This design was run with a modified .lib file in place of the original IHP SG13G2 PDK's. Gate delays, capacitances and power were changed (see the excerpt below), so these are not the results of the original IHP SG13G2. The PDK's .lef, .gds and wire RC files are unchanged.

**src/rtl/apb_event_pkg.sv**
```systemverilog
// Shared definitions for the APB event completer.
// Address map, CTRL bit positions and completer FSM states.
package apb_event_pkg;

  localparam logic [3:0] ACC_A_ADDR = 4'h0;
  localparam logic [3:0] ACC_B_ADDR = 4'h4;
  localparam logic [3:0] ACC_C_ADDR = 4'h8;
  localparam logic [3:0] CTRL_ADDR  = 4'hC;

  localparam int CTRL_NZ_LSB  = 0;
  localparam int CTRL_SAT_LSB = 4;
  localparam int NUM_ACC      = 3;

  typedef enum logic [1:0] {
    IDLE   = 2'd0,
    SETUP  = 2'd1,
    ACCESS = 2'd2
  } apb_state_t;

endpackage

```
**src/rtl/sat_accumulator.sv**
```systemverilog
// One saturating event accumulator with W1C-style clear.
// Sticky sat flag and combinational non-zero flag.
module sat_accumulator #(
  parameter int DATA_W = 32
) (
  input  logic              clk,
  input  logic              reset,
  input  logic              add_en,
  input  logic              clr,
  input  logic [DATA_W-1:0] add_data,
  output logic [DATA_W-1:0] acc,
  output logic              sat,
  output logic              nz
);

  logic [DATA_W:0] sum;

  assign sum = {1'b0, acc} + {1'b0, add_data};
  assign nz  = |acc;

  always_ff @(posedge clk or negedge reset) begin
    if (!reset) begin
      acc <= '0;
      sat <= 1'b0;
    end else if (clr) begin
      acc <= '0;
      sat <= 1'b0;
    end else if (add_en) begin
      if (sum[DATA_W]) begin
        acc <= '1;
        sat <= 1'b1;
      end else begin
        acc <= sum[DATA_W-1:0];
      end
    end
  end

endmodule

```
**src/rtl/apb_event_completer.sv**
```systemverilog
// APB3 completer accumulating event writes into three saturating counters.
// Define APB_COMPLETER_WAIT_EN to insert one wait state per transfer.
module apb_event_completer
  import apb_event_pkg::*;
#(
  parameter int ADDR_W = 4,
  parameter int DATA_W = 32
) (
  input  logic              clk,
  input  logic              reset,
  input  logic              psel_i,
  input  logic              penable_i,
  input  logic              pwrite_i,
  input  logic [ADDR_W-1:0] paddr_i,
  input  logic [DATA_W-1:0] pwdata_i,
  output logic [DATA_W-1:0] prdata_o,
  output logic              pready_o,
  output logic              pslverr_o,
  output logic [2:0]        acc_nz_o,
  output logic [2:0]        sat_o
);

  apb_state_t        state;
  logic [ADDR_W-1:0] addr_q;
  logic [DATA_W-1:0] wdata_q;
  logic              write_q;

  logic [DATA_W-1:0] acc [NUM_ACC];
  logic [NUM_ACC-1:0] add_en;
  logic [NUM_ACC-1:0] clr;

  logic              setup_seen;
  logic              commit;
  logic [ADDR_W-1:0] dec_addr;
  logic              dec_write;
  logic              dec_err;
  logic [3:0]        dec_word;
  logic [DATA_W-1:0] dec_rdata;
  logic [DATA_W-1:0] ctrl_word;

  assign setup_seen = psel_i & ~penable_i;

  // Response is computed on the edge that raises pready_o.
`ifdef APB_COMPLETER_WAIT_EN
  assign dec_addr  = addr_q;
  assign dec_write = write_q;
`else
  assign dec_addr  = paddr_i;
  assign dec_write = pwrite_i;
`endif

  assign dec_err  = ((dec_addr >> 4) != '0) || (dec_addr[1:0] != 2'b00);
  assign dec_word = {dec_addr[3:2], 2'b00};

  always_comb begin
    ctrl_word = '0;
    ctrl_word[CTRL_NZ_LSB +: 3]  = acc_nz_o;
    ctrl_word[CTRL_SAT_LSB +: 3] = sat_o;
  end

  always_comb begin
    dec_rdata = '0;
    case (dec_word)
      ACC_A_ADDR: dec_rdata = acc[0];
      ACC_B_ADDR: dec_rdata = acc[1];
      ACC_C_ADDR: dec_rdata = acc[2];
      CTRL_ADDR:  dec_rdata = ctrl_word;
      default:    dec_rdata = '0;
    endcase
  end

  assign commit = (state == ACCESS) & psel_i & penable_i
                & write_q & ~pslverr_o;

  always_comb begin
    add_en = '0;
    clr    = '0;
    for (int i = 0; i < NUM_ACC; i++) begin
      add_en[i] = commit && (addr_q[3:2] == 2'(i));
      clr[i]    = commit && (addr_q[3:2] == 2'd3) && wdata_q[i];
    end
  end

  for (genvar i = 0; i < NUM_ACC; i++) begin : g_acc
    sat_accumulator #(
      .DATA_W(DATA_W)
    ) u_acc (
      .clk      (clk),
      .reset    (reset),
      .add_en   (add_en[i]),
      .clr      (clr[i]),
      .add_data (wdata_q),
      .acc      (acc[i]),
      .sat      (sat_o[i]),
      .nz       (acc_nz_o[i])
    );
  end

  always_ff @(posedge clk or negedge reset) begin
    if (!reset) begin
      state     <= IDLE;
      addr_q    <= '0;
      wdata_q   <= '0;
      write_q   <= 1'b0;
      pready_o  <= 1'b0;
      pslverr_o <= 1'b0;
      prdata_o  <= '0;
    end else begin
      pready_o  <= 1'b0;
      pslverr_o <= 1'b0;
      prdata_o  <= '0;
      unique case (state)
        IDLE: begin
          if (setup_seen) begin
            addr_q  <= paddr_i;
            wdata_q <= pwdata_i;
            write_q <= pwrite_i;
`ifdef APB_COMPLETER_WAIT_EN
            state   <= SETUP;
`else
            state     <= ACCESS;
            pready_o  <= 1'b1;
            pslverr_o <= dec_err;
            prdata_o  <= (dec_err || dec_write) ? '0 : dec_rdata;
`endif
          end
        end
        SETUP: begin
          // Wait state; abandon if the initiator drops select.
          if (psel_i && penable_i) begin
            state     <= ACCESS;
            pready_o  <= 1'b1;
            pslverr_o <= dec_err;
            prdata_o  <= (dec_err || dec_write) ? '0 : dec_rdata;
          end else begin
            state <= IDLE;
          end
        end
        ACCESS: begin
          state <= IDLE;
        end
        default: begin
          state <= IDLE;
        end
      endcase
    end
  end

endmodule

```
**config.mk**
```make
export PLATFORM = ihp-sg13g2
export DESIGN_NAME = apb_event_completer
export DESIGN_NICKNAME = d
export VERILOG_FILES = /design/src/rtl/apb_event_pkg.sv /design/src/rtl/sat_accumulator.sv /design/src/rtl/apb_event_completer.sv
export SDC_FILE = /design/constraint.sdc
export NUM_CORES = 1
export LEC_CHECK = 0
export ABC_AREA = 1
export BUFFER_PORTS_ARGS = -buffer_cell sg13g2_buf_2
export CAP_MARGIN = 0
export CORE_UTILIZATION = 50
export CTS_CLUSTER_SIZE = 5
export DETAILED_ROUTE_END_ITERATION = 10
export LIB_FILES = /design/modified/sg13g2_stdcell_typ_1p20V_25C.lib
export PLACE_DENSITY = 0.69
export SETUP_SLACK_MARGIN = 0.4
export SLEW_MARGIN = 0
export SYNTH_ARGS = -nofsm -noshare
export SYNTH_HDL_FRONTEND = slang
export SYNTH_SLANG_ARGS = --single-unit
```
**constraint.sdc**
```tcl
create_clock -name clk -period 4.01 [get_ports clk]
set_clock_uncertainty 0.2 [all_clocks]
set_input_delay 0.802 -clock clk [delete_from_list [all_inputs] [get_ports clk]]
set_output_delay 0.802 -clock clk [all_outputs]
set_load 0.01 [all_outputs]
```
**ihp-sg13g2_excerpts/config.mk**
```make
# Some lines of ihp-sg13g2/config.mk
# The design's config.mk overrides what is set with ?=.
export DONT_USE_CELLS += \
sg13g2_lgcp_1 \
sg13g2_sighold \
sg13g2_slgcp_1 \
sg13g2_dfrbp_2
export CORE_MARGIN ?= 17.5
export PLACE_DENSITY ?= 0.65
export MIN_ROUTING_LAYER    ?= Metal2
export MAX_ROUTING_LAYER    ?= Metal5
```
**ihp-sg13g2_excerpts/tech.lef**
```lef
# Some lines of ihp-sg13g2/lef/sg13g2_tech.lef
LAYER Metal1
  TYPE ROUTING ;
  DIRECTION HORIZONTAL ;
  PITCH 0.42 ;
  WIDTH 0.16 ;
END Metal1
LAYER Metal2
  TYPE ROUTING ;
  DIRECTION VERTICAL ;
  PITCH 0.48 ;
  WIDTH 0.20 ;
END Metal2
LAYER Metal3
  TYPE ROUTING ;
  DIRECTION HORIZONTAL ;
  PITCH 0.42 ;
  WIDTH 0.20 ;
END Metal3
LAYER Metal4
  TYPE ROUTING ;
  DIRECTION VERTICAL ;
  PITCH 0.48 ;
  WIDTH 0.20 ;
END Metal4
LAYER Metal5
  TYPE ROUTING ;
  DIRECTION HORIZONTAL ;
  PITCH 0.42 ;
  WIDTH 0.20 ;
END Metal5
# Some lines of ihp-sg13g2/lef/sg13g2_stdcell.lef
SITE CoreSite
  CLASS CORE ;
  SIZE 0.48 BY 3.78 ;
END CoreSite
```
**ihp-sg13g2_excerpts/setRC.tcl**
```tcl
# Some lines of ihp-sg13g2/setRC.tcl
# kohm/um and pF/um, for estimates until the routed wires are extracted.
set_layer_rc -layer Metal2 -resistance 2.53519E-03 -capacitance 1.69121E-04
set_layer_rc -layer Metal3 -resistance 1.54329E-03 -capacitance 1.82832E-04
set_layer_rc -layer Metal4 -resistance 6.31424E-04 -capacitance 1.66454E-04
set_layer_rc -layer Metal5 -resistance 6.84051E-04 -capacitance 8.57431E-05
set_wire_rc -signal -resistance 2.07259E-03 -capacitance 1.73072E-04
set_wire_rc -clock -resistance 2.48603E-03 -capacitance 1.44812E-04
```
**ihp-sg13g2_excerpts/modified/cells.lib**
```liberty
/* modified .lib (not the original values) */
/* An excerpt, not the whole library; the values are the modified ones that the flow read. Cells:
   for some kinds of gate, the type with the most total area after synthesis (run 1). Some cells of
   the worst setup path after layout (run 1) are included. Delay tables are given for some arcs of
   that path, cut to the rows and columns near its slews and loads. Further tables are examples,
   with their first few index points only. Other cells, attributes and tables are omitted. */
/* /design/modified/sg13g2_stdcell_typ_1p20V_25C.lib (modified) */
library (sg13g2_stdcell_typ_1p20V_25C) {
  delay_model : table_lookup;
  capacitive_load_unit (1,pf);
  leakage_power_unit : "1pW";
  time_unit : "1ns";
  voltage_unit : "1V";
  nom_voltage : 1.2;
  power_lut_template (POWER_7x7ds1) {
    variable_1 : input_transition_time;
    variable_2 : total_output_net_capacitance;
  }
  lu_table_template (TIMING_DELAY_7x7ds1) {
    variable_1 : input_net_transition;
    variable_2 : total_output_net_capacitance;
  }
  power_lut_template (passive_POWER_7x1ds1) {
    variable_1 : input_transition_time;
  }
  cell (sg13g2_a21oi_2) {
    area : 14.5152;
    cell_leakage_power : 206.051;
    pin (Y) {
      direction : "output";
      function : "!((A1*A2)+B1)";
      timing () {
        related_pin : "A1";
        timing_sense : negative_unate;
        timing_type : combinational;
        cell_rise (TIMING_DELAY_7x7ds1) {
          index_1 ("0.0186, 0.0966");
          index_2 ("0.001, 0.0468, 0.078");
          values ( \
            "0.0546422, 0.228506, 0.344323", \
            "0.0861413, 0.269943, 0.386349" \
          );
        }
      }
      internal_power () {
        related_pin : "B1";
        rise_power (POWER_7x7ds1) {
          index_1 ("0.0186, 0.0966");
          index_2 ("0.001, 0.0468, 0.078");
          values ( \
            "0.00496231, 0.00610391, 0.00601087", \
            "0.00494697, 0.00561013, 0.00555099" \
          );
        }
      }
    }
    pin (A1) {
      direction : "input";
      capacitance : 0.00470856;
    }
    pin (A2) {
      direction : "input";
      capacitance : 0.00492503;
    }
    pin (B1) {
      direction : "input";
      capacitance : 0.00456849;
    }
  }
  cell (sg13g2_and2_1) {
    area : 9.072;
    cell_leakage_power : 172.013;
    pin (X) {
      direction : "output";
      function : "(A*B)";
      timing () {
        related_pin : "A";
        timing_sense : positive_unate;
        timing_type : combinational;
        cell_fall (TIMING_DELAY_7x7ds1) {
          index_1 ("0.0186, 0.0966, 0.174");
          index_2 ("0.001, 0.0234, 0.039");
          values ( \
            "0.0919002, 0.183046, 0.239972", \
            "0.146598, 0.240016, 0.297172", \
            "0.18069, 0.27672, 0.334214" \
          );
        }
      }
    }
    pin (A) {
      direction : "input";
      capacitance : 0.00251713;
    }
    pin (B) {
      direction : "input";
      capacitance : 0.00251076;
    }
  }
  cell (sg13g2_buf_1) {
    area : 7.2576;
    pin (X) {
      direction : "output";
      function : "A";
      timing () {
        related_pin : "A";
        timing_sense : positive_unate;
        timing_type : combinational;
        cell_rise (TIMING_DELAY_7x7ds1) {
          index_1 ("0.0186, 0.0966, 0.174, 0.3294");
          index_2 ("0.001, 0.0234");
          values ( \
            "0.0800184, 0.185657", \
            "0.133589, 0.240257", \
            "0.167099, 0.274954", \
            "0.213982, 0.326353" \
          );
        }
      }
    }
    pin (A) {
      direction : "input";
      capacitance : 0.00237656;
    }
  }
  cell (sg13g2_buf_4) {
    area : 14.5152;
    cell_leakage_power : 401.451;
    pin (X) {
      direction : "output";
      function : "A";
    }
    pin (A) {
      direction : "input";
      capacitance : 0.00388726;
    }
  }
  cell (sg13g2_dfrbpq_1) {
    area : 48.9888;
    cell_leakage_power : 975.086;
    pin (Q) {
      direction : "output";
      function : "IQ";
    }
    pin (CLK) {
      direction : "input";
      capacitance : 0.00285277;
      internal_power () {
        rise_power (passive_POWER_7x1ds1) {
          index_1 ("0.0186, 0.0966");
          values ( \
            "0.0157969, 0.0152445" \
          );
        }
      }
    }
    pin (D) {
      direction : "input";
      capacitance : 0.00146221;
    }
    pin (RESET_B) {
      direction : "input";
      capacitance : 0.00523926;
    }
    ff (IQ,IQN) {
      clear : "RESET_B'";
      clocked_on : "CLK";
      next_state : "D";
    }
  }
  cell (sg13g2_dfrbpq_2) {
    area : 50.8032;
    pin (Q) {
      direction : "output";
      function : "IQ";
      timing () {
        related_pin : "CLK";
        timing_sense : non_unate;
        timing_type : rising_edge;
        cell_rise (TIMING_DELAY_7x7ds1) {
          index_1 ("0.0186, 0.0966, 0.174");
          index_2 ("0.001, 0.0468");
          values ( \
            "0.267966, 0.382792", \
            "0.328045, 0.442856", \
            "0.369144, 0.48393" \
          );
        }
      }
    }
    pin (CLK) {
      direction : "input";
      capacitance : 0.00286243;
    }
    pin (D) {
      direction : "input";
      capacitance : 0.00146598;
    }
    pin (RESET_B) {
      direction : "input";
      capacitance : 0.00528464;
    }
    ff (IQ,IQN) {
      clear : "RESET_B'";
      clocked_on : "CLK";
      next_state : "D";
    }
  }
  cell (sg13g2_inv_1) {
    area : 5.4432;
    cell_leakage_power : 122.226;
    pin (Y) {
      direction : "output";
      function : "!(A)";
      timing () {
        related_pin : "A";
        timing_sense : negative_unate;
        timing_type : combinational;
        cell_rise (TIMING_DELAY_7x7ds1) {
          index_1 ("0.0186, 0.0966, 0.174");
          index_2 ("0.001, 0.0234, 0.039");
          values ( \
            "0.0269398, 0.111215, 0.167859", \
            "0.0521818, 0.166866, 0.225768", \
            "0.0647917, 0.210949, 0.27672" \
          );
        }
      }
    }
    pin (A) {
      direction : "input";
      capacitance : 0.0025807;
    }
  }
  cell (sg13g2_mux2_1) {
    area : 18.144;
    cell_leakage_power : 298.07;
    pin (X) {
      direction : "output";
      function : "(!S*A0)+(S*A1)";
      timing () {
        related_pin : "A0";
        timing_sense : positive_unate;
        timing_type : combinational;
        cell_rise (TIMING_DELAY_7x7ds1) {
          index_1 ("0.0186, 0.0966, 0.174");
          index_2 ("0.001, 0.0234, 0.039");
          values ( \
            "0.0886492, 0.167891, 0.2177", \
            "0.128499, 0.208114, 0.258031", \
            "0.155616, 0.236233, 0.286311" \
          );
        }
      }
    }
    pin (A0) {
      direction : "input";
      capacitance : 0.00241908;
    }
    pin (A1) {
      direction : "input";
      capacitance : 0.00250961;
    }
    pin (S) {
      direction : "input";
      capacitance : 0.00439377;
    }
  }
  cell (sg13g2_nand2_1) {
    area : 7.2576;
    cell_leakage_power : 128.368;
    pin (Y) {
      direction : "output";
      function : "!(A*B)";
      internal_power () {
        related_pin : "B";
        rise_power (POWER_7x7ds1) {
          index_1 ("0.0186, 0.0966, 0.174");
          index_2 ("0.001, 0.0234, 0.039");
          values ( \
            "0.0033184, 0.00356939, 0.0035274", \
            "0.00305888, 0.00333781, 0.00334665", \
            "0.00325679, 0.0032329, 0.00329603" \
          );
        }
      }
    }
    pin (A) {
      direction : "input";
      capacitance : 0.00300137;
    }
    pin (B) {
      direction : "input";
      capacitance : 0.00309724;
    }
  }
  cell (sg13g2_nand2_2) {
    area : 10.8864;
    pin (Y) {
      direction : "output";
      function : "!(A*B)";
      timing () {
        related_pin : "B";
        timing_sense : negative_unate;
        timing_type : combinational;
        cell_fall (TIMING_DELAY_7x7ds1) {
          index_1 ("0.0966, 0.174");
          index_2 ("0.001, 0.0468, 0.078");
          values ( \
            "0.0877539, 0.260334, 0.363162", \
            "0.108211, 0.308606, 0.416093" \
          );
        }
      }
    }
    pin (A) {
      direction : "input";
      capacitance : 0.00581528;
    }
    pin (B) {
      direction : "input";
      capacitance : 0.00594166;
    }
  }
  cell (sg13g2_nor2_1) {
    area : 7.2576;
    cell_leakage_power : 126.873;
    pin (Y) {
      direction : "output";
      function : "!(A+B)";
    }
    pin (A) {
      direction : "input";
      capacitance : 0.00304068;
    }
    pin (B) {
      direction : "input";
      capacitance : 0.00291906;
    }
  }
  cell (sg13g2_nor2b_2) {
    area : 12.7008;
    pin (Y) {
      direction : "output";
      function : "!(A+!B_N)";
      timing () {
        related_pin : "B_N";
        timing_sense : positive_unate;
        timing_type : combinational;
        cell_fall (TIMING_DELAY_7x7ds1) {
          index_1 ("0.0966, 0.174");
          index_2 ("0.001, 0.0468");
          values ( \
            "0.176286, 0.276568", \
            "0.216945, 0.319531" \
          );
        }
      }
    }
    pin (A) {
      direction : "input";
      capacitance : 0.00567165;
    }
    pin (B_N) {
      direction : "input";
      capacitance : 0.00268047;
    }
  }
  cell (sg13g2_o21ai_1) {
    area : 9.072;
    cell_leakage_power : 197.558;
    pin (Y) {
      direction : "output";
      function : "!((A1+A2)*B1)";
      timing () {
        related_pin : "A2";
        timing_sense : negative_unate;
        timing_type : combinational;
        cell_fall (TIMING_DELAY_7x7ds1) {
          index_1 ("0.0186, 0.0966");
          index_2 ("0.001, 0.0234");
          values ( \
            "0.056231, 0.191152", \
            "0.0894688, 0.2413" \
          );
        }
      }
    }
    pin (A1) {
      direction : "input";
      capacitance : 0.0032704;
    }
    pin (A2) {
      direction : "input";
      capacitance : 0.00324038;
    }
    pin (B1) {
      direction : "input";
      capacitance : 0.00311334;
    }
  }
  cell (sg13g2_or3_1) {
    area : 12.7008;
    cell_leakage_power : 218.242;
    pin (X) {
      direction : "output";
      function : "(A+B+C)";
      timing () {
        related_pin : "A";
        timing_sense : positive_unate;
        timing_type : combinational;
        cell_rise (TIMING_DELAY_7x7ds1) {
          index_1 ("0.0186, 0.0966");
          index_2 ("0.001, 0.0234, 0.039");
          values ( \
            "0.0626197, 0.128231, 0.17063", \
            "0.102279, 0.168273, 0.210633" \
          );
        }
      }
    }
    pin (A) {
      direction : "input";
      capacitance : 0.0022051;
    }
    pin (B) {
      direction : "input";
      capacitance : 0.00214849;
    }
    pin (C) {
      direction : "input";
      capacitance : 0.00204262;
    }
  }
  cell (sg13g2_xor2_1) {
    area : 14.5152;
    cell_leakage_power : 179.272;
    pin (X) {
      direction : "output";
      function : "(A^B)";
      timing () {
        related_pin : "A";
        timing_sense : non_unate;
        timing_type : combinational;
        cell_rise (TIMING_DELAY_7x7ds1) {
          index_1 ("0.0186, 0.0966, 0.174");
          index_2 ("0.001, 0.0234, 0.039");
          values ( \
            "0.0745823, 0.242147, 0.356912", \
            "0.110921, 0.284184, 0.399322", \
            "0.13316, 0.31957, 0.435672" \
          );
        }
      }
    }
    pin (A) {
      direction : "input";
      capacitance : 0.00459622;
    }
    pin (B) {
      direction : "input";
      capacitance : 0.00410849;
    }
  }
}
```
Results with the modified .lib:
# ---- Word-level counts from Yosys, hierarchy flattened
# Cells that the tools add are included.
dict set report word_totals {
  register_bits 172
  latchBits 0
  mem_bits_rw 0
  romBits 0
  input_bits 41
  output_inout_bits 40
  elab_cells 90
  memories 0
}
dict set report op_classes {
  addsub 3
  multipliers 0
  n_div 0
  n_lt_le_gt_ge 0
  n_eq_ne 9
  n_shift 0
  mux 32
  n_bitwise 7
  reduce_logical 26
}
# op count
set ops {}
lappend ops {{32-bit 2-to-1 mux} 12}
lappend ops {{32-bit one-hot mux with 4 select lines} 1}
lappend ops {{32-bit by 32-bit adder with 33-bit output} 3}
lappend ops {{32-bit OR reduction} 3}
lappend ops {{32-bit one-hot mux with 2 select lines} 1}
lappend ops {{2-bit nonzero test} 7}
lappend ops {{1-bit 2-to-1 mux} 13}
lappend ops {{2-bit equality test, second input constant} 5}
lappend ops {{1-bit logical AND} 8}
lappend ops {{2-bit AND reduction} 4}
lappend ops {{2-bit by 1-bit equality test with 1-bit output, second input constant} 3}
lappend ops {{1-bit bitwise AND} 5}
lappend ops {{2-bit zero test} 2}
lappend ops {{4-bit zero test} 1}
lappend ops {{2-bit 2-to-1 mux} 2}
lappend ops {{1-bit one-hot mux with 2 select lines} 2}
lappend ops {{2-bit one-hot mux with 2 select lines} 1}
lappend ops {{2-bit inequality test, second input constant} 1}
lappend ops {{1-bit inverter} 2}
lappend ops {{1-bit logical OR} 1}

# ---- Longest topological paths before layout
# Gate-level depths: netlist (run 1).
dict set report depth {
  word_depth 9
  depth_mapped 32
  mapped_depth_nobuf 29
}

# ---- By module
# A second synthesis (run 1) with hierarchy kept.
dict set report hier_totals {
  hier_cells 1773
  area_unflattened_um2 22667.3
}
# mod n_inst cells_per_inst area_per_inst_um2 seq_area_each_um2
set modules_own_cells {}
lappend modules_own_cells {sat_accumulator 3 470 5579.3 1616.6}
lappend modules_own_cells {apb_event_completer 1 363 5929.5 3429.2}

# ---- Least setup slack after synthesis (run 1)
# Ideal clock, no wire load.
dict set report synth_timing {
  path_kind {reg2reg}
  start {register wdata_q[2]}
  end {register g_acc[1].u_acc.acc[25]}
  setup_time_ns 0.208
  arrival_time_ns 3.764
  path_slack_ns -0.162
  stages_incl_launch_ff 31
  n_path_buf 2
  path_cell_list {dfrbpq_1 -> buf_16 -> nand2_2 -> nor2b_2 -> inv_2 -> or2_1 -> a21oi_2 -> a21oi_2 -> or3_1 -> a21oi_2 -> a21oi_2 -> or3_1 -> a21oi_2 -> a21oi_2 -> or3_1 -> a21oi_2 -> a21oi_2 -> or3_1 -> a21oi_2 -> a21oi_2 -> or3_1 -> a21oi_2 -> a21oi_2 -> or3_1 -> a21oi_2 -> a21oi_2 -> or3_1 -> nand2b_2 -> nand2_2 -> buf_8 -> nand3_1}
}
dict set report synth_via {
  elab_chain_len 4
}
# element line_no
set synth_lines {}
lappend synth_lines {{start, declared} apb_event_completer.sv:25} ;# logic [DATA_W-1:0] wdata_q;
lappend synth_lines {{start signal, assigned} apb_event_completer.sv:116} ;# wdata_q <= pwdata_i;
lappend synth_lines {{32-bit by 32-bit adder with 33-bit output} sat_accumulator.sv:18} ;# assign sum = {1'b0, acc} + {1'b0, add_data};
lappend synth_lines {{32-bit 2-to-1 mux} sat_accumulator.sv:29} ;# if (sum[DATA_W]) begin
lappend synth_lines {{32-bit 2-to-1 mux} sat_accumulator.sv:28} ;# end else if (add_en) begin
lappend synth_lines {{32-bit 2-to-1 mux} sat_accumulator.sv:25} ;# end else if (clr) begin
lappend synth_lines {{end signal, assigned} sat_accumulator.sv:33} ;# acc <= sum[DATA_W-1:0];
lappend synth_lines {{end, declared} sat_accumulator.sv:11} ;# output logic [DATA_W-1:0] acc,
# Every way passes these cells. The select of a mux whose other input is x is not followed.
# A chain may end at the register's enable or synchronous reset.

# ---- Final worst setup path (run 1)
dict set report layout_timing {
  start {register wdata_q[2]}
  end {register g_acc[0].u_acc.acc[6]}
}
dict set report layout_via {
  elab_chain_len 4
}
# element line_no
set layout_lines {}
lappend layout_lines {{32-bit by 32-bit adder with 33-bit output} sat_accumulator.sv:18}
lappend layout_lines {{32-bit 2-to-1 mux} sat_accumulator.sv:29}
lappend layout_lines {{32-bit 2-to-1 mux} sat_accumulator.sv:28}
lappend layout_lines {{32-bit 2-to-1 mux} sat_accumulator.sv:25}
lappend layout_lines {{end signal, assigned} sat_accumulator.sv:33}
lappend layout_lines {{end, declared} sat_accumulator.sv:11}
# Every way passes these cells. The select of a mux whose other input is x is not followed.

# ---- The excerpt's cells in the synthesized netlist (run 1)
# cell_type count area_um2
set synth_cell_usage {}
lappend synth_cell_usage {dfrbpq_1 169 8279.1}
lappend synth_cell_usage {nand2_1 220 1596.7}
lappend synth_cell_usage {a21oi_2 91 1320.9}
lappend synth_cell_usage {nor2_1 140 1016.1}
lappend synth_cell_usage {inv_1 186 1012.4}
lappend synth_cell_usage {o21ai_1 76 689.5}
lappend synth_cell_usage {xor2_1 44 638.7}
lappend synth_cell_usage {or3_1 39 495.3}
lappend synth_cell_usage {buf_4 34 493.5}
lappend synth_cell_usage {mux2_1 27 489.9}
lappend synth_cell_usage {nand2_2 33 359.3}
lappend synth_cell_usage {buf_1 43 312.1}
lappend synth_cell_usage {and2_1 32 290.3}
lappend synth_cell_usage {nor2b_2 3 38.1}
lappend synth_cell_usage {{other types (18)} 448 4753.5}
lappend synth_cell_usage {{all cells} 1585 21785.3}

# ---- Worst setup path after layout (run 1), arc by arc
# Extracted parasitics: loads include the wires, and delays are computed at the effective capacitance, not at the whole load.
dict set report layout_path_start {
  path_kind {reg2reg}
  launch_clock_arrival_ns 0.6743
}
# cell_type pins edge_in_out input_wire_delay_ns input_transition_ns load_pF cell_delay_ns
set layout_path_arcs {}
lappend layout_path_arcs {dfrbpq_2 {CLK to Q} {rise to rise} 0.0000 0.0503 0.0342 0.3756}
lappend layout_path_arcs {buf_1 {A to X} {rise to rise} 0.0001 0.1279 0.0075 0.1783}
lappend layout_path_arcs {nand2_2 {A to Y} {rise to fall} 0.0001 0.0687 0.0154 0.1177}
lappend layout_path_arcs {nor2b_2 {B_N to Y} {fall to fall} 0.0004 0.1017 0.0107 0.2002}
lappend layout_path_arcs {nand2_2 {B to Y} {fall to rise} 0.0001 0.0742 0.0117 0.0923}
lappend layout_path_arcs {a21oi_2 {A1 to Y} {rise to fall} 0.0002 0.0698 0.0128 0.1045}
lappend layout_path_arcs {a21oi_2 {A1 to Y} {fall to rise} 0.0002 0.0958 0.0083 0.1151}
lappend layout_path_arcs {buf_1 {A to X} {rise to rise} 0.0001 0.0876 0.0051 0.1469}
lappend layout_path_arcs {buf_1 {A to X} {rise to rise} 0.0000 0.0524 0.0054 0.1239}
lappend layout_path_arcs {buf_2 {A to X} {rise to rise} 0.0001 0.0519 0.0108 0.1403}
lappend layout_path_arcs {buf_2 {A to X} {rise to rise} 0.0002 0.0548 0.0104 0.1416}
lappend layout_path_arcs {buf_2 {A to X} {rise to rise} 0.0002 0.0539 0.0091 0.1375}
lappend layout_path_arcs {{[12 not listed]} -- -- -- -- -- --}
lappend layout_path_arcs {buf_1 {A to X} {rise to rise} 0.0002 0.0771 0.0094 0.1600}
lappend layout_path_arcs {buf_1 {A to X} {rise to rise} 0.0001 0.0775 0.0060 0.1444}
lappend layout_path_arcs {buf_1 {A to X} {rise to rise} 0.0001 0.0573 0.0073 0.1365}
lappend layout_path_arcs {buf_1 {A to X} {rise to rise} 0.0001 0.0639 0.0075 0.1417}
lappend layout_path_arcs {buf_1 {A to X} {rise to rise} 0.0001 0.0651 0.0044 0.1283}
lappend layout_path_arcs {buf_1 {A to X} {rise to rise} 0.0000 0.0472 0.0066 0.1262}
lappend layout_path_arcs {buf_1 {A to X} {rise to rise} 0.0001 0.0591 0.0060 0.1315}
lappend layout_path_arcs {buf_1 {A to X} {rise to rise} 0.0001 0.0561 0.0057 0.1281}
lappend layout_path_arcs {o21ai_1 {A2 to Y} {rise to fall} 0.0000 0.0541 0.0049 0.0963}
lappend layout_path_arcs {and2_1 {A to X} {fall to fall} 0.0000 0.0747 0.0076 0.1587}
lappend layout_path_arcs {a22oi_1 {B2 to Y} {fall to rise} 0.0001 0.0559 0.0070 0.1258}
lappend layout_path_arcs {nand2_2 {B to Y} {rise to fall} 0.0000 0.1380 0.0025 0.1047}
dict set report layout_path_end {
  arrival_time_ns 5.5960
  required_time_ns 4.2870
  path_slack_ns -1.3089
}

Results with the modified .lib:
==> flow_metrics.py, run 1 <==
metrics = {
    "cts": {
        "h-tree-depth": 5,
        "tritoncts": "done",
        "cts.sinks": 169,
        "cts_buffer_depth": 3,
        "cts_buffers": 49,
        "clkTransAtPathRegs_ps": 50,
        "clk_latency_ps": 690,
        "clock-root-buffer": "buf_8",
    },
    "sta": {
        "rsz0062_at_grt": "true",
        "hold_slack_ps": 183,
        "setup_viol": 99,
        "hold_violations": 0,
        "finalCriticalPeriod_ps": 5320,
        "drv_slew": 0,
        "layout_setup_ws_ps": -1310,
        "max_freq_ghz": 0.188,
        "worst_slew_pin_slew_ps": 737,
        "max_slew_margin_pct": 70.6,
        "period_share_pct": 133,
        "drv_fanout": 1,
    },
    "global_route": {
        "grt_antenna_before_repair": 0,
        "grt_pass1_vias": 12100,
        "grt_max_degree": 17,
        "grt_pass1_wl_um": 85100,
        "grt_usage_pct": 12.3,
        "grt-ovfl-total": 0,
    },
    "critical_path": {
        "cp_data_arrival_time_ps": 5600,
        "critPathMostFrequentCell": "buf_1",
        "cp_slowest_cell": "dfrbpq_2",
        "end_kind": "register",
        "startpoint_type": "register",
        "crit_fanout": 5,
        "slowest_delay_ps": 380,
        "worstPathRequired_ps": 4290,
        "critical_path_class": "reg2reg",
    },
    "placement": {
        "dp_slack_ps": -725,
        "dp_hpwl_um": 41000,
        "place_inst": 1856,
        "gp_congestion": 0.493,
        "io_buffers": 80,
    },
    "power": {
        "ir_worst_vdd_mv": 18.9,
        "power.leakage_nw": 1220,
        "power.density_nw_per_um2": 381,
        "power.total_w": 0.0104,
    },
    "synthesis": {
        "yosysMostFrequentCell": "nand2_1",
        "ys_ff_latch": 169,
        "yosys_warnings": 1,
        "netlist_area_um2": 21800,
        "synthFlopType": "dfrbpq_1",
        "yosys-top-cells-area": "dfrbpq_1, nand2_1, a21oi_2, a21oi_1, a22oi_1",
        "avgSynthCellArea_um2": 13.7,
        "yosysTopAreaCell": "dfrbpq_1",
        "synth_seq_area_share_pct": 38.0,
        "syn_inst": 1585,
        "synth_top_area_share_pct": 38.0,
        "syn-num-nets": 1626,
        "synth_cell_types": 32,
        "synth_common_cells": "nand2_1, inv_1, dfrbpq_1, nor2_1, a21oi_1",
    },
    "drt": {
        "routed_via_density": 6.14,
        "ant_nets": 0,
        "drt_iter0_markers": 1041,
        "finalWirelength_um": 56600,
        "vias": 13100,
        "wl_per_cell_um": 26.4,
        "first_pass_iters": 5,
        "post-route-drc-count": 0,
    },
    "floorplan": {
        "nWellTaps": 0,
        "die_w_um": 244,
        "core_region_area_um2": 42500,
        "io_pins": 81,
        "dieArea_um2": 59400,
        "placementRows": 54,
        "initial_core_util_pct": 51.2,
        "die_y_um": 244,
    },
    "flow_run": {
        "cap_violations": 0,
    },
    "layout": {
        "layout.cells.non_filler": 2142,
        "fin_nets": 2174,
        "area_delta_synth_final_pct": 25.1,
        "drive_gt1_share_pct": 20.3,
        "seqCellArea_um2": 8300,
        "multiInputGateArea_um2": 11000,
        "utilization_pct": 64.1,
        "fillers": 2175,
        "antenna_cells": 0,
    },
    "hold_path": {
        "min_path_type": "in2reg",
    },
    "status": {
        "outcome": "complete, but fails checks",
        "violations": "fanout limit, setup timing",
    },
}
==> sequential cells by signal, indices dropped and copies added (netlist names) <==
| signal | flops |
|---|---|
| g_acc.u_acc.acc | 96 |
| prdata_o | 32 |
| wdata_q | 32 |
| g_acc.u_acc.sat | 3 |
| addr_q | 2 |
| pready_o | 1 |
| pslverr_o | 1 |
| state | 1 |
| write_q | 1 |
==> through the flow <==
stage / setup TNS [ps] / cell area, um2
finish: -85730 / 27300
global route: -110940 / 27300
CTS: -54670 / 26800
detailed placement: -55050 / 23500
global placement: -46900 / 23500
floorplan: -8820 / 21900
==> repair_timing <==
| item | in CTS | in global routing |
|---|---|---|
| gates resized for setup | 63 | 26 |
| pin swaps | 3 | 20 |
| setup buffers | 174 | 52 |
| endpoints found under the setup margin | 99 | 100 |
| hold buffers | 0 | 0 |
==> area by class of cell <==
class	instances	area share, %
Clock buffer	60	5.87
Inverter	220	4.64
Multi-Input combinational cell	1085	40.3
Sequential cell	169	30.4
Timing Repair Buffer	608	18.7
==> routing by layer <==
metal / wire, um / global-route usage (%) / vias to the layer above
Metal1: - / - / 6428
Metal2: 28300 / 31.3 / 6058
Metal3: 23700 / 18.7 / 649
Metal4: 4550 / 0.645 / 11
Metal5: 92 / 0 / -
==> worst max-delay path: cells and delay by family, from the launching register on <==
family / cells / cell delay, ps
compound gates: 4 / 450
buf+inv: 26 / 3440
flops: 1 / 380
simple gates: 5 / 670
==> path summary, 6_finish.rpt <==
path | from | endpoint | slack [ps] | cells after the start
max | wdata_q[2]$_DFFE_PN0P_ | g_acc[0].u_acc.acc[6]$_DFFE_PN0P_ | -1310 | 35
min | pwdata_i[11] | wdata_q[11]$_DFFE_PN0P_ | 180 | 2
max reg2reg | wdata_q[2]$_DFFE_PN0P_ | g_acc[0].u_acc.acc[6]$_DFFE_PN0P_ | -1310 | 35
min reg2reg | write_q$_DFFE_PN0P_ | write_q$_DFFE_PN0P_ | 270 | 2
max in group asynchronous | reset | g_acc[0].u_acc.acc[10]$_DFFE_PN0P_ | 2020 | 4
min in group asynchronous | reset | state[1]$_DFFE_PN0P_ | 620 | 2
==> power breakdown <==
part / total [W] / switching, W / internal (W)
Sequential: 0.00447 / 0.000421 / 0.00405
Combinational: 0.00370 / 0.00163 / 0.00208
Clock: 0.00222 / 0.000620 / 0.00160
Total: 0.0104 / 0.00267 / 0.00772
==> logic make-up (layout without fill, tap and decap cells) <==
kind of cell	Yosys count	after routing	share of synthesized area [%]
AO/OA/AOI/OAI	404	404	20.1
XOR/XNOR	53	53	3.53
buffers and inverters	331	888	12.8
flip-flops	169	169	38.0
multiplexers	27	27	2.25
AND/OR/NAND/NOR	601	601	23.3
==> cell usage in the layout, fill, tap and decap left out, drive strengths merged <==
cell type	instances
or3	39
mux2	27
nor2	143
a21oi	220
dfrbpq	169
nor2b	39
a22oi	102
buf	668
nor4	24
inv	220
nand4	6
xnor2	9
nand3	24
or2	30
xor2	44
nor3	2
a221oi	6
and2	32
nand2	253
o21ai	76
nand2b	9
(Power assumes the default switching activity.)
==> run 2: changes to the inputs <==
--- a/config.mk
+++ b/config.mk
@@ -9,6 +9,7 @@
 export BUFFER_PORTS_ARGS = -buffer_cell sg13g2_buf_2
 export CAP_MARGIN = 0
 export CORE_UTILIZATION = 50
+export CTS_BUF_LIST = sg13g2_buf_8
 export CTS_CLUSTER_SIZE = 5
 export DETAILED_ROUTE_END_ITERATION = 10
 export LIB_FILES = /design/modified/sg13g2_stdcell_typ_1p20V_25C.lib
Results with the modified .lib:
==> run 2 against run 1 <==
Against the previous run: the run still ends with fanout limit, setup timing unresolved; count of clock-buffer cells in the layout fell by 11; cell count fell by 0.75%; worst setup slack improved by 110 ps; maximum frequency rose by 2.1%; wire length fell by 1.5%; largest power group unchanged.
==> flow_metrics.py, run 2 (same netlist as run 1, synthesis figures left out) <==
metrics = {
    "status": {
        "outcome": "complete, but fails checks",
        "violations": "fanout limit, setup timing",
    },
    "placement": {
        "dp_slack_ps": -725,
        "dp_hpwl_um": 41000,
        "postPlaceCellArea_um2": 23500,
        "gp_congestion": 0.493,
        "io_buffers": 80,
    },
    "cts": {
        "clk_latency_ps": 570,
        "clkTransAtPathRegs_ps": 50,
        "tritoncts": "done",
        "clock-root-buffer": "buf_8",
        "cts_buffers": 49,
        "cts.sinks": 169,
        "h-tree-depth": 5,
        "cts_buffer_depth": 3,
    },
    "layout": {
        "area_delta_synth_final_pct": 22.9,
        "utilization_pct": 63.0,
        "layout_common_cells": "buf_1, inv_1, nand2_1, dfrbpq_1, nor2_1",
        "largest_reg_flops": 96,
        "fillers": 2230,
        "layout_top_registers": "g_acc.u_acc.acc: 96 flops, prdata_o: 32 flops, wdata_q: 32 flops",
        "final_common_cell": "buf_1",
        "largest-register": "g_acc.u_acc.acc",
        "fin_nets": 2158,
        "postLayoutCellArea_um2": 26800,
        "drive_gt1_share_pct": 20.2,
        "antenna_cells": 0,
    },
    "sta": {
        "hold_violations": 0,
        "drv_fanout": 1,
        "max_slew_margin_pct": 69.7,
        "worst_slew_pin_slew_ps": 759,
        "rsz0062_at_grt": "true",
        "drv_slew": 0,
        "finalCriticalPeriod_ps": 5210,
        "period_share_pct": 130,
        "max_freq_ghz": 0.192,
        "setup_viol": 99,
        "layout_setup_ws_ps": -1200,
    },
    "critical_path": {
        "slowest_delay_ps": 380,
        "critical_path_class": "reg2reg",
        "cp_slowest_cell": "dfrbpq_2",
        "startpoint_type": "register",
        "crit_fanout": 7,
        "critPathBufInv": 24,
        "worstPathRequired_ps": 4170,
        "critical_path.top_delay_family": "buffers and inverters",
        "end_kind": "register",
        "critPathMostFrequentCell": "buf_1",
        "cp_data_arrival_time_ps": 5360,
    },
    "drt": {
        "routed_via_density": 6.12,
        "dr_wl_metal3_um": 23600,
        "vias": 13000,
        "finalWirelength_um": 55800,
        "drt_iter0_markers": 876,
        "ant_nets": 0,
        "post-route-drc-count": 0,
        "dr_wl_metal4_um": 4870,
        "wl_metal2_um": 27200,
        "wl_per_cell_um": 26.2,
        "first_pass_iters": 5,
    },
    "floorplan": {
        "nWellTaps": 0,
        "dieArea_um2": 59400,
        "placementRows": 54,
        "initial_core_util_pct": 51.2,
        "core_region_area_um2": 42500,
        "die_w_um": 244,
        "die_y_um": 244,
        "io_pins": 81,
    },
    "hold_path": {
        "min_path_type": "reg2reg",
    },
    "global_route": {
        "grt_max_degree": 17,
        "grt_antenna_before_repair": 0,
        "grt_usage_pct": 12.2,
        "grt_pass1_vias": 12000,
        "grt_pass1_wl_um": 83900,
        "grt-ovfl-total": 0,
    },
    "power": {
        "seq_power_share_pct": 45.4,
        "power.leakage_nw": 1230,
        "p_switching_w": 0.00258,
        "clkPwrFrac_pct": 17.4,
        "power.density_nw_per_um2": 368,
        "internal_power_w": 0.00726,
        "p_sw_share_pct": 26.2,
        "ir_worst_vdd_mv": 17.2,
        "pwr-share-comb_pct": 37.3,
    },
    "flow_run": {
        "cap_violations": 0,
    },
}
run 2: cell types whose count changed in the layout (fill, tap and decap cells not counted), sizes merged:
| cell | change |
|---|---|
| buf | -27 |
| inv | +11 |
run 2: path summary, 6_finish.rpt:
kind	startpoint	endpoint	slack, ps	cells past startpoint
max reg2reg	wdata_q[2]$_DFFE_PN0P_	g_acc[0].u_acc.acc[8]$_DFFE_PN0P_	-1200	34
min reg2reg	write_q$_DFFE_PN0P_	write_q$_DFFE_PN0P_	270	2
max in group asynchronous	reset	g_acc[2].u_acc.acc[7]$_DFFE_PN0P_	1900	4
min in group asynchronous	reset	state[1]$_DFFE_PN0P_	730	2
max	wdata_q[2]$_DFFE_PN0P_	g_acc[0].u_acc.acc[8]$_DFFE_PN0P_	-1200	34
min	write_q$_DFFE_PN0P_	write_q$_DFFE_PN0P_	270	2
run 2: per-stage QoR:
stage | total power (W) | hold WS (ps) | TNS [ps] | std cells
finish | 0.00985 | 267 | -79690 | 2126
global route | 0.0103 | 256 | -106940 | 2126
CTS | 0.00949 | 262 | -55320 | 2075
detailed placement | 0.00735 | 242 | -55050 | 1856
global placement | 0.00727 | 242 | -46900 | 1856
floorplan | 0.00667 | 220 | -8820 | 1585
run 2: layout make-up:
cell class	instances	area, um2	area share [%]
clock buffers	49	1160	4.31
repair buffers	592	5000	18.7
inverters	220	1260	4.72
flip-flops and latches	169	8290	31.0
clock inverters	11	59.9	0.224
multi-input cells	1085	11000	41.1
run 2: what timing repair did:
action / in CTS / in global routing
pin swaps: 3 / 23
hold buffers: 0 / 0
endpoints found under the hold margin: 0 / 0
endpoints found under the setup margin: 99 / 99
setup buffers: 159 / 51
resized for setup: 64 / 30
gates cloned: 0 / 0
run 2: worst register-to-register path: cells and delay by family (launching register included):
kind	cells	stage delay [ps]
buffers and inverters	24	3070
AND/OR/NAND/NOR	5	760
AO/OA/AOI/OAI	4	450
flip-flops	1	380
XOR/XNOR	1	150
run 2: per-layer routing:
metal	part of all wire, %	global-route usage (%)
Metal2	49	30.3
Metal5	0.075	0
Metal3	42	18.6
Metal4	8.7	0.997
run 2: power by group through the flow:
| stage | clock, W | sequential, W | combinational [W] |
|---|---|---|---|
| 2_1_floorplan | 0 | 0.00427 | 0.00239 |
| 3_3_place_gp | 0 | 0.00449 | 0.00278 |
| 4_1_cts | 0.00171 | 0.00446 | 0.00332 |
| 3_5_place_dp | 0 | 0.00450 | 0.00285 |
| 6_report | 0.00171 | 0.00447 | 0.00367 |
| 5_1_grt | 0.00179 | 0.00452 | 0.00396 |
